==> config.mk <==
export PLATFORM = ihp-sg13g2
export DESIGN_NAME = inst_encoder
export DESIGN_NICKNAME = d
export VERILOG_FILES = /design/src/rtl/inst_encoder.sv
export SDC_FILE = /design/constraint.sdc
export NUM_CORES = 1
export LEC_CHECK = 0
export BUFFER_PORTS_ARGS = -buffer_cell sg13g2_buf_4
export CELL_PAD_IN_SITES_DETAIL_PLACEMENT = 0
export CELL_PAD_IN_SITES_GLOBAL_PLACEMENT = 2
export CORE_ASPECT_RATIO = 1.1
export CORE_MARGIN = 25
export CORE_UTILIZATION = 43
export CTS_CLUSTER_DIAMETER = 50
export DETAILED_ROUTE_END_ITERATION = 7
export PLACE_DENSITY_LB_ADDON = 0.1
export SETUP_SLACK_MARGIN = 0.2
export SYNTH_ARGS = -nofsm -noshare
export SYNTH_HDL_FRONTEND = slang
export SYNTH_SLANG_ARGS = --single-unit
==> constraint.sdc <==
create_clock -name clk -period 9.13 [get_ports clk]
set_input_delay 0.913 -clock clk [delete_from_list [all_inputs] [get_ports clk]]
set_output_delay 0.913 -clock clk [all_outputs]
set_load 0.02 [all_outputs]
==> src/rtl/inst_encoder.sv <==
// Packs instruction field bundles into 32-bit ARM-format words and streams them
// through a small FIFO into instruction memory at consecutive word addresses.
module inst_encoder #(
  parameter int ADDR_W     = 16,
  parameter int FIFO_DEPTH = 4
) (
  input  logic              clk,
  input  logic              reset,
  input  logic              start,
  input  logic [ADDR_W-1:0] base_addr,
  input  logic              finish,
  input  logic              in_valid,
  output logic              in_ready,
  input  logic [1:0]        in_type,
  input  logic [3:0]        in_cond,
  input  logic [3:0]        in_op,
  input  logic              in_s,
  input  logic [3:0]        in_rn,
  input  logic [3:0]        in_rd,
  input  logic [3:0]        in_rm,
  input  logic [23:0]       in_imm,
  output logic              mem_req,
  output logic [ADDR_W-1:0] mem_addr,
  output logic [31:0]       mem_wdata,
  input  logic              mem_ack,
  output logic              busy,
  output logic              done,
  output logic              err_illegal,
  output logic [ADDR_W-1:0] word_count
);

  localparam int PTR_W = $clog2(FIFO_DEPTH);

  typedef enum logic [1:0] {
    IDLE  = 2'd0,
    RUN   = 2'd1,
    DRAIN = 2'd2,
    DONE  = 2'd3
  } state_t;

  state_t            state_r;
  state_t            state_nxt_s;
  logic [31:0]       fifo_r [FIFO_DEPTH];
  logic [PTR_W:0]    wr_ptr_r;
  logic [PTR_W:0]    rd_ptr_r;
  logic [ADDR_W-1:0] addr_r;
  logic [ADDR_W-1:0] count_r;
  logic              err_r;
  logic              fifo_empty_s;
  logic              fifo_full_s;
  logic              accept_s;
  logic              push_s;
  logic              pop_s;
  logic [31:0]       enc_word_s;

  // Type 3 never reaches the FIFO, so its encoding is a don't-care zero.
  function automatic logic [31:0] encode_word(
    input logic [1:0]  typ,
    input logic [3:0]  cond,
    input logic [3:0]  op,
    input logic        s,
    input logic [3:0]  rn,
    input logic [3:0]  rd,
    input logic [3:0]  rm,
    input logic [23:0] imm
  );
    logic [31:0] w;
    case (typ)
      2'd0:    w = {cond, 2'b00, 1'b0, op, s, rn, rd, 8'h00, rm};
      2'd1:    w = {cond, 2'b01, 1'b0, 1'b1, 1'b1, 1'b0, 1'b0, 1'b1, rn, rd, imm[11:0]};
      2'd2:    w = {cond, 3'b101, 1'b0, imm};
      default: w = 32'h0000_0000;
    endcase
    return w;
  endfunction

  // The extra pointer bit separates full (MSBs differ) from empty (all equal).
  assign fifo_empty_s = (wr_ptr_r == rd_ptr_r);
  assign fifo_full_s  = (wr_ptr_r[PTR_W] != rd_ptr_r[PTR_W]) &&
                        (wr_ptr_r[PTR_W-1:0] == rd_ptr_r[PTR_W-1:0]);

  assign in_ready    = (state_r == RUN) && !fifo_full_s;
  assign mem_req     = ((state_r == RUN) || (state_r == DRAIN)) && !fifo_empty_s;
  assign mem_addr    = addr_r;
  assign mem_wdata   = fifo_r[rd_ptr_r[PTR_W-1:0]];
  assign busy        = (state_r != IDLE);
  assign done        = (state_r == DONE);
  assign err_illegal = err_r;
  assign word_count  = count_r;

  assign accept_s   = in_valid && in_ready;
  assign push_s     = accept_s && (in_type != 2'd3);
  assign pop_s      = mem_req && mem_ack;
  assign enc_word_s = encode_word(in_type, in_cond, in_op, in_s, in_rn, in_rd, in_rm, in_imm);

  // Session sequencing: IDLE -> RUN -> DRAIN -> DONE -> IDLE.
  always_comb begin
    state_nxt_s = state_r;
    case (state_r)
      IDLE: begin
        if (start) state_nxt_s = RUN;
        else       state_nxt_s = IDLE;
      end
      RUN: begin
        if (finish) state_nxt_s = DRAIN;
        else        state_nxt_s = RUN;
      end
      DRAIN: begin
        if (fifo_empty_s) state_nxt_s = DONE;
        else              state_nxt_s = DRAIN;
      end
      DONE:    state_nxt_s = IDLE;
      default: state_nxt_s = IDLE;
    endcase
  end

  // State register.
  always_ff @(posedge clk or posedge reset) begin
    if (reset) state_r <= IDLE;
    else       state_r <= state_nxt_s;
  end

  // Encoded-word FIFO storage and pointers.
  always_ff @(posedge clk or posedge reset) begin
    if (reset) begin
      wr_ptr_r <= '0;
      rd_ptr_r <= '0;
      for (int i = 0; i < FIFO_DEPTH; i++) fifo_r[i] <= 32'h0000_0000;
    end else begin
      if (push_s) begin
        fifo_r[wr_ptr_r[PTR_W-1:0]] <= enc_word_s;
        wr_ptr_r <= wr_ptr_r + {{PTR_W{1'b0}}, 1'b1};
      end
      if (pop_s) rd_ptr_r <= rd_ptr_r + {{PTR_W{1'b0}}, 1'b1};
    end
  end

  // Write address, acked-word count and sticky illegal flag for the session.
  always_ff @(posedge clk or posedge reset) begin
    if (reset) begin
      addr_r  <= '0;
      count_r <= '0;
      err_r   <= 1'b0;
    end else if ((state_r == IDLE) && start) begin
      addr_r  <= base_addr;
      count_r <= '0;
      err_r   <= 1'b0;
    end else begin
      if (pop_s) begin
        addr_r  <= addr_r + ADDR_W'(3'd4);
        count_r <= count_r + ADDR_W'(1'b1);
      end
      if (accept_s && (in_type == 2'd3)) err_r <= 1'b1;
    end
  end

endmodule
# [Word level (Yosys, flattened, before mapping)]
# Cells that the tools add are included.
[totals] output_inout_bits=69 ff_bits=169 word_cells=63
[classes] n_reduce_logical=17 n_addsub=4 magnitude_cmp=3 mux=17 n_eq_ne=10 bitwise=2
[op_table] op="128-bit bitwise mux" count=1
[op_table] op="32-bit two-way mux" count=3
[op_table] op="32-bit one-hot mux with 3 select lines" count=1
[op_table] op="32-bit binary-select mux with 2-bit select" count=1
[op_table] op="32-bit demux with 2-bit select" count=1
[op_table] op="16-bit two-way mux" count=4
[op_table] op="16-bit by 1-bit adder with 16-bit output (second input constant)" count=1
[op_table] op="16-bit by 3-bit adder with 16-bit output (second input constant)" count=1
[op_table] op="1-bit logical AND" count=9
[op_table] op="2-bit equality test (second input constant)" count=4
[op_table] op="2-bit one-hot mux with 4 select lines" count=1
[op_table] op="3-bit by 1-bit adder with 3-bit output (second input constant)" count=2
[op_table] op="3-bit greater-or-equal comparator (second input constant)" count=2
[op_table] op="2-bit NOT with 3-bit output" count=2
[op_table] op="2-bit nonzero test" count=3
[op_table] op="2-bit by 1-bit equality test with 1-bit output (second input constant)" count=2
[op_table] op="2-bit zero test" count=2
[op_table] op="1-bit two-way mux" count=4
[op_table] op="3-bit equality test" count=1
[op_table] op="3-bit by 1-bit less-than comparator with 1-bit output (second input constant)" count=1
[op_table] op="2-bit equality test" count=1
[op_table] op="1-bit zero test" count=2
[op_table] op="2-bit two-way mux" count=1
[op_table] op="2-bit inequality test (second input constant)" count=1
[op_table] op="other kinds (2)" count=2

# [Logic depth before layout (Yosys ltp)]
# Gate-level depths: netlist of the first run.
[logic_depth] depth_word=8 mapped_depth=9

# [Least setup slack after synthesis of the first run]
# No wires, ideal clock.
[synth_timing] kind="reg2out" startpoint="reg rd_ptr_r[0]" endpoint="out mem_wdata[27]" t_arrival_ps=1052 t_required_ps=8217 slack_ps=7165 stages_incl_launch_ff=5 path_buffers=3 path_cell_list="dfrbpq_1 buf_8 buf_1 mux4_1 buf_1"
[synth_between] elab_chain_cells=4
[synth_lines] item="start: declaration" line="45" text="logic [PTR_W:0] rd_ptr_r;"
[synth_lines] item="start signal: assignment" line="134" text="if (pop_s) rd_ptr_r <= rd_ptr_r + {{PTR_W{1'b0}}, 1'b1};"
[synth_lines] item="2-bit NOT with 3-bit output (not written as such)" line="85" text="assign mem_wdata = fifo_r[rd_ptr_r[PTR_W-1:0]];"
[synth_lines] item="32-bit binary-select mux with 2-bit select" line="85"
[synth_lines] item="32-bit two-way mux (not written as such) (2 in a row)" line="85"
[synth_lines] item="end: declaration" line="24" text="output logic [31:0] mem_wdata,"
# No other way between the ends. The select of a mux whose other input is x is not followed.

# [Final worst setup path of the first run]
[layout_timing] startpoint="reg rd_ptr_r[0]" endpoint="out mem_wdata[25]"
# The elaborated chain is that of the path after synthesis.

==> flow_summary.toml, run 1 <==
[setup_path]
r2r_cells = 10
path_cells = "buf_1, buf_1, buf_1, mux4_1, buf_4"
crit_path_top_delay_cell = "dfrbpq_1"
timing.rr.end = "fifo_r[100]"
r2r_slack_ps = 6780
critPathLaunchType = "flop"
crit_required_ps = 8220
worstReg2RegStart = "rd_ptr_r[0]"
worst_path_largest_cell_delay_ps = 330
arrival_ps = 1970
crit_top_cell = "buf_1"
crit_type = "flop to output port"
cp-end-kind = "output port"
crit_fanout = 7

[logic_synthesis]
synth_flop_cell = "dfrbpq_1"
synth_fp_nets = 800
yosysWarningCount = 1
synth_comb_area_leader = "simple AND/OR/NAND/NOR gates"
synth_cell_types = 34
yosys-mux-area-fraction = 0.0919
synth.largest_area_cell = "dfrbpq_1"
synth_cells = 731
synth_seq_cells = 165
synth_compound_area_frac = 0.104
synth-xor-area-share = 0.0288
synth_top_area_frac = 0.553
seq_area_frac_synth = 0.553
synthSimpleGateAreaFrac = 0.149
ys_top_cells_by_area = "dfrbpq_1 (55%), o21ai_1 (8.8%), mux4_1 (8.1%)"
yosysMostFrequentCell = "dfrbpq_1"
avgSynthCellArea_um2 = 20.0
syn_area_um2 = 14600
synth_top_cells_by_count = "dfrbpq_1 (165), nand2_1 (157), o21ai_1 (142), mux4_1 (31), buf_8 (26)"

[job]
max_cap_violations = 0

[final_layout]
fill_cells = 1821
drive_above_1_share = 0.205
n_antenna_cell = 0
multi_input_area_um2 = 5470
register_area_um2 = 8080
synthToLayoutAreaGrowth_pct = 21.2
finalNetCount = 1011
fin_area_um2 = 17700

[clock_tree]
postCtsHoldBufs = 0
cts_buffer_depth = 3
cts_root_buf = "buf_8"
cts_sinks = 165
numCtsBuffers = 49
cts_setup_buffers = 0
clock_latency_ps = 370
cts.clk_slew.worst_paths_ps = 20
cts_tree = "built"
cts_htree_levels = 5
cts_resized = 0

[power]
p_switching_uw = 759
p_per_area_nw_per_um2 = 173
swShare = 0.248
p_int_mw = 2.30
vdd_drop_max_mv = 2.21
p_seq_frac = 0.482
clkPwrFrac = 0.247
combPwrFrac = 0.271
leakage_nw = 1090

[floorplan]
die_area_um2 = 55000
core_area_um2 = 33100
taps = 0
ioPinCount = 138
initial_core_util = 0.442
die_w_um = 226
chipHeight_um = 243
num_rows = 50

[grt]
busiest_layer = "Metal2"
grt_util_metal3 = 0.115
grt_pass1_vias = 6472
antenna_found_initial = 0
use_metal4 = 0
grtUsageTotal = 0.0736
grt_overflow = 0
grt_pass1_wl_um = 46200
grtUsagemetal2 = 0.188
grt_start_max_net_pins = 17

[drt]
routed_wl_um = 30100
drt_iter0_drc = 297
wl_per_cell_um = 31.8
drc = 0
viasPerCell = 6.53
dr_total_vias = 6172
drt.antenna.violating_nets = 0
drt_pass1_iterations = 4

[placed_design]
placed_area_um2 = 16200
hpwl_um = 23700
numPortBuffers = 137
dp_slack_ps = 6370
gp_congestion = 0.557

[sta]
drv_fanout = 1
drv_slew = 0
final-setup-viol-count = 0
tns_ps = 0
relSlewSlack = 0.825
post-route-min-period_ps = 2880
hold_violations = 0
clock.fmax_mhz = 347
fin_ws_ps = 6250
clock-skew-final_ps = 6.20
tightest_slew_ps = 439
rsz0062_at_grt = "no"
fin_crit_sh = 0.316

[run_status]
failed_checks = "max-fanout violations"
outcome = "complete, but fails checks"

[min_path]
holdPathStages = 2
holdPathEnd = "fifo_r[107]"
hold_class = "flop to flop"
hold_start = "fifo_r[107]"
==> through the flow <==
step / hold WS (ps) / total power, mW / util / instances
final: 279 / 3.06 / 0.535 / 945
after global placement: 270 / 2.31 / 0.489 / 891
after detailed placement: 275 / 2.32 / 0.489 / 891
after global routing: 291 / 3.20 / 0.535 / 945
after CTS: 282 / 3.08 / 0.535 / 945
after floorplan: 262 / 2.05 / - / 731
==> worst max-delay path: cells and delay by family, from the launching register on <==
kind / cells / cell delay [ps]
buffers and inverters: 4 / 970
multiplexers: 1 / 310
flip-flops: 1 / 330
==> cell type report <==
type,instances,area share
clock buffers,49,0.0848
clock inverters,5,0.00153
inverters,7,0.00235
multi-input cells,497,0.308
flip-flops and latches,165,0.456
repair buffers,222,0.147
==> layout by cell type, fill, tap and decap left out, drive strengths merged, types with 16 or more instances in the layout <==
cell type / count
buf: 271
dfrbpq: 165
mux4: 31
nand2: 160
nand3: 23
nand4: 16
nor2: 21
o21ai: 142
xnor2: 17
==> registers in the layout, summed over array words and instances (netlist names) <==
register     cells
fifo_r         124
mem_addr        16
word_count      16
rd_ptr_r         3
wr_ptr_r         3
state_r          2
err_illegal      1
==> worst max-delay path by stage <==
stage                                to         from  cells past startpoint
after global placement       fifo_r[95]        reset                      8
after global routing      mem_wdata[27]  rd_ptr_r[0]                      5
after floorplan             err_illegal        reset                      1
after CTS                 mem_wdata[27]  rd_ptr_r[0]                      5
final                     mem_wdata[25]  rd_ptr_r[0]                      5
after detailed placement     fifo_r[95]        reset                      8
==> kinds of logic after synthesis <==
family,Yosys count
AO/OA/AOI/OAI,164
multiplexers,40
flip-flops,165
XOR/XNOR,29
buffers and inverters,69
AND/OR/NAND/NOR,264
==> per-layer routing <==
metal,wire length (um),vias up
Metal2,16500,2960
Metal3,13100,60
Metal4,469,0
Metal1,-,3152
Metal5,0,-
==> power groups by stage <==
stage | clock (mW) | sequential (mW) | combinational, mW
final | 0.757 | 1.48 | 0.829
after global routing | 0.796 | 1.50 | 0.910
after global placement | 0 | 1.48 | 0.828
after floorplan | 0 | 1.46 | 0.585
after detailed placement | 0 | 1.49 | 0.839
after CTS | 0.764 | 1.48 | 0.844
(Power assumes the default switching activity.)
==> inputs of run 2 (changes only) <==
--- a/config.mk
+++ b/config.mk
@@ -10,7 +10,7 @@
 export CELL_PAD_IN_SITES_GLOBAL_PLACEMENT = 2
 export CORE_ASPECT_RATIO = 1.1
 export CORE_MARGIN = 25
-export CORE_UTILIZATION = 43
+export CORE_UTILIZATION = 40
 export CTS_CLUSTER_DIAMETER = 50
 export DETAILED_ROUTE_END_ITERATION = 7
 export PLACE_DENSITY_LB_ADDON = 0.1
==> constraint.sdc (replaced) <==
create_clock -name clk -period 2.75 [get_ports clk]
set_input_delay 0.275 -clock clk [delete_from_list [all_inputs] [get_ports clk]]
set_output_delay 0.275 -clock clk [all_outputs]
set_load 0.02 [all_outputs]
==> flow_summary.toml, run 2 (synthesis results as in run 1) <==
[run_status]
outcome = "complete, but fails checks"
failed_checks = "max-fanout violations"

[drt]
drt_iter0_drc = 286
drt_pass1_iterations = 4
dr_wl_metal3_um = 13800
dr_wl_metal4_um = 650
drc = 0
routed_wl_um = 30800
dr_total_vias = 6058
viasPerCell = 6.38
wl_per_cell_um = 32.5
drt-metal2-wl_um = 16400
drt.antenna.violating_nets = 0

[final_layout]
fin_cells = 950
fill_cells = 1989
n_antenna_cell = 0
synthToLayoutAreaGrowth_pct = 21.5
layout_commonest_cell = "dfrbpq_1"
layout_common_cells = "dfrbpq_1 (165), nand2_1 (157), o21ai_1 (142)"
drive_above_1_share = 0.206
regMostFlops = "fifo_r"
finalNetCount = 1016
largest_reg_flops = 124

[floorplan]
chipHeight_um = 251
ioPinCount = 138
core_area_um2 = 35700
die_w_um = 232
die_area_um2 = 58200
initial_core_util = 0.410
taps = 0
num_rows = 52

[setup_path]
crit_required_ps = 2480
arrival_ps = 1740
crit_path_top_delay_cell = "buf_1"
r2r_cells = 7
path_cells = "buf_1, buf_1, mux4_1, buf_4"
worstReg2RegStart = "rd_ptr_r[1]"
critPathLaunchType = "flop"
crit_type = "flop to output port"
timing.rr.end = "fifo_r[3]"
cp-end-kind = "output port"
worst_path_largest_cell_delay_ps = 400
r2r_slack_ps = 1050
crit_fanout = 8
crit_top_cell = "buf_1"

[sta]
fin_ws_ps = 740
drv_fanout = 1
final-setup-viol-count = 0
post-route-min-period_ps = 2010
rsz0062_at_grt = "no"
tightest_slew_ps = 441
clock-skew-final_ps = 4.65
drv_slew = 0
tns_ps = 0
hold_violations = 0
hold-worst-slack_ps = 63.0
relSlewSlack = 0.824
fin_crit_sh = 0.731
clock.fmax_mhz = 497

[placed_design]
dp_slack_ps = 1050
dp_cells = 896
hpwl_um = 24600
gp_congestion = 0.546
numPortBuffers = 137

[clock_tree]
numCtsBuffers = 49
cts.clk_slew.worst_paths_ps = 30
cts_tree = "built"
cts_setup_buffers = 0
postCtsHoldBufs = 0
cts_sinks = 165
clock_latency_ps = 370
cts_buffer_depth = 3
cts_resized = 0
cts_root_buf = "buf_8"
cts_htree_levels = 5

[job]
max_cap_violations = 0

[power]
p_switching_mw = 2.50
p_seq_frac = 0.482
p_per_area_nw_per_um2 = 571
clkPwrFrac = 0.247
combPwrFrac = 0.271
finalPower_mw = 10.1
p_int_mw = 7.64
vdd_drop_max_mv = 7.05
swShare = 0.247
leakage_nw = 1250

[grt]
grt_overflow = 0
grt_pass1_vias = 6477
antenna_found_initial = 0
grt_start_max_net_pins = 17
grt_pass1_wl_um = 47000
grtUsageTotal = 0.0710

[min_path]
holdPathEnd = "mem_addr[13]"
holdPathStages = 3
hold_start = "base_addr[13]"
hold_class = "primary input to flop"
[run 2: cell count changes in the layout (fill, tap and decap cells not counted)]
cell | before | now
buf_1 | 85 | 89
buf_2 | 0 | 1
inv_1 | 10 | 9
inv_2 | 2 | 3
[run 2: routing by layer]
metal / track usage / up-vias / part of all wire
Metal5: 0 / - / 0
Metal4: 0.000227 / 0 / 0.021
Metal3: 0.113 / 63 / 0.45
Metal2: 0.178 / 2838 / 0.53
Metal1: - / 3157 / -
[run 2: through the flow]
| step | cell area [um2] | utilization |
|---|---|---|
| after floorplan | 14600 | - |
| after global placement | 16200 | 0.455 |
| after detailed placement | 16200 | 0.455 |
| after CTS | 17800 | 0.498 |
| after global routing | 17800 | 0.498 |
| final | 17800 | 0.498 |
[run 2: worst max-delay path by stage]
stage | start | to
3_3_place_gp | rd_ptr_r[0] | mem_wdata[8]
2_1_floorplan | reset | err_illegal
5_1_grt | rd_ptr_r[0] | mem_wdata[6]
3_5_place_dp | rd_ptr_r[1] | fifo_r[3]
6_report | rd_ptr_r[0] | mem_wdata[10]
4_1_cts | rd_ptr_r[0] | mem_wdata[10]
[run 2: layout make-up]
type                    count  area, um2  share of cell area
flip-flops and latches    165       8080               0.455
multi-input cells         497       5470               0.308
repair buffers            227       2640               0.149
clock buffers              49       1500              0.0846
inverters                   7       43.5             0.00245
clock inverters             5       27.2             0.00153
[run 2: critical path: cells and delay by family, from the launching register on]
kind / cells / cell delay, ps
buffers and inverters: 3 / 740
muxes: 1 / 340
DFF: 1 / 280
[run 2: power groups by stage]
| stage | clock, mW | sequential [mW] | combinational, mW |
|---|---|---|---|
| floorplan | 0 | 4.83 | 1.94 |
| global placement | 0 | 4.91 | 2.77 |
| detailed placement | 0 | 4.93 | 2.80 |
| CTS | 2.54 | 4.90 | 2.81 |
| global route | 2.65 | 4.97 | 3.01 |
| finish | 2.51 | 4.89 | 2.75 |
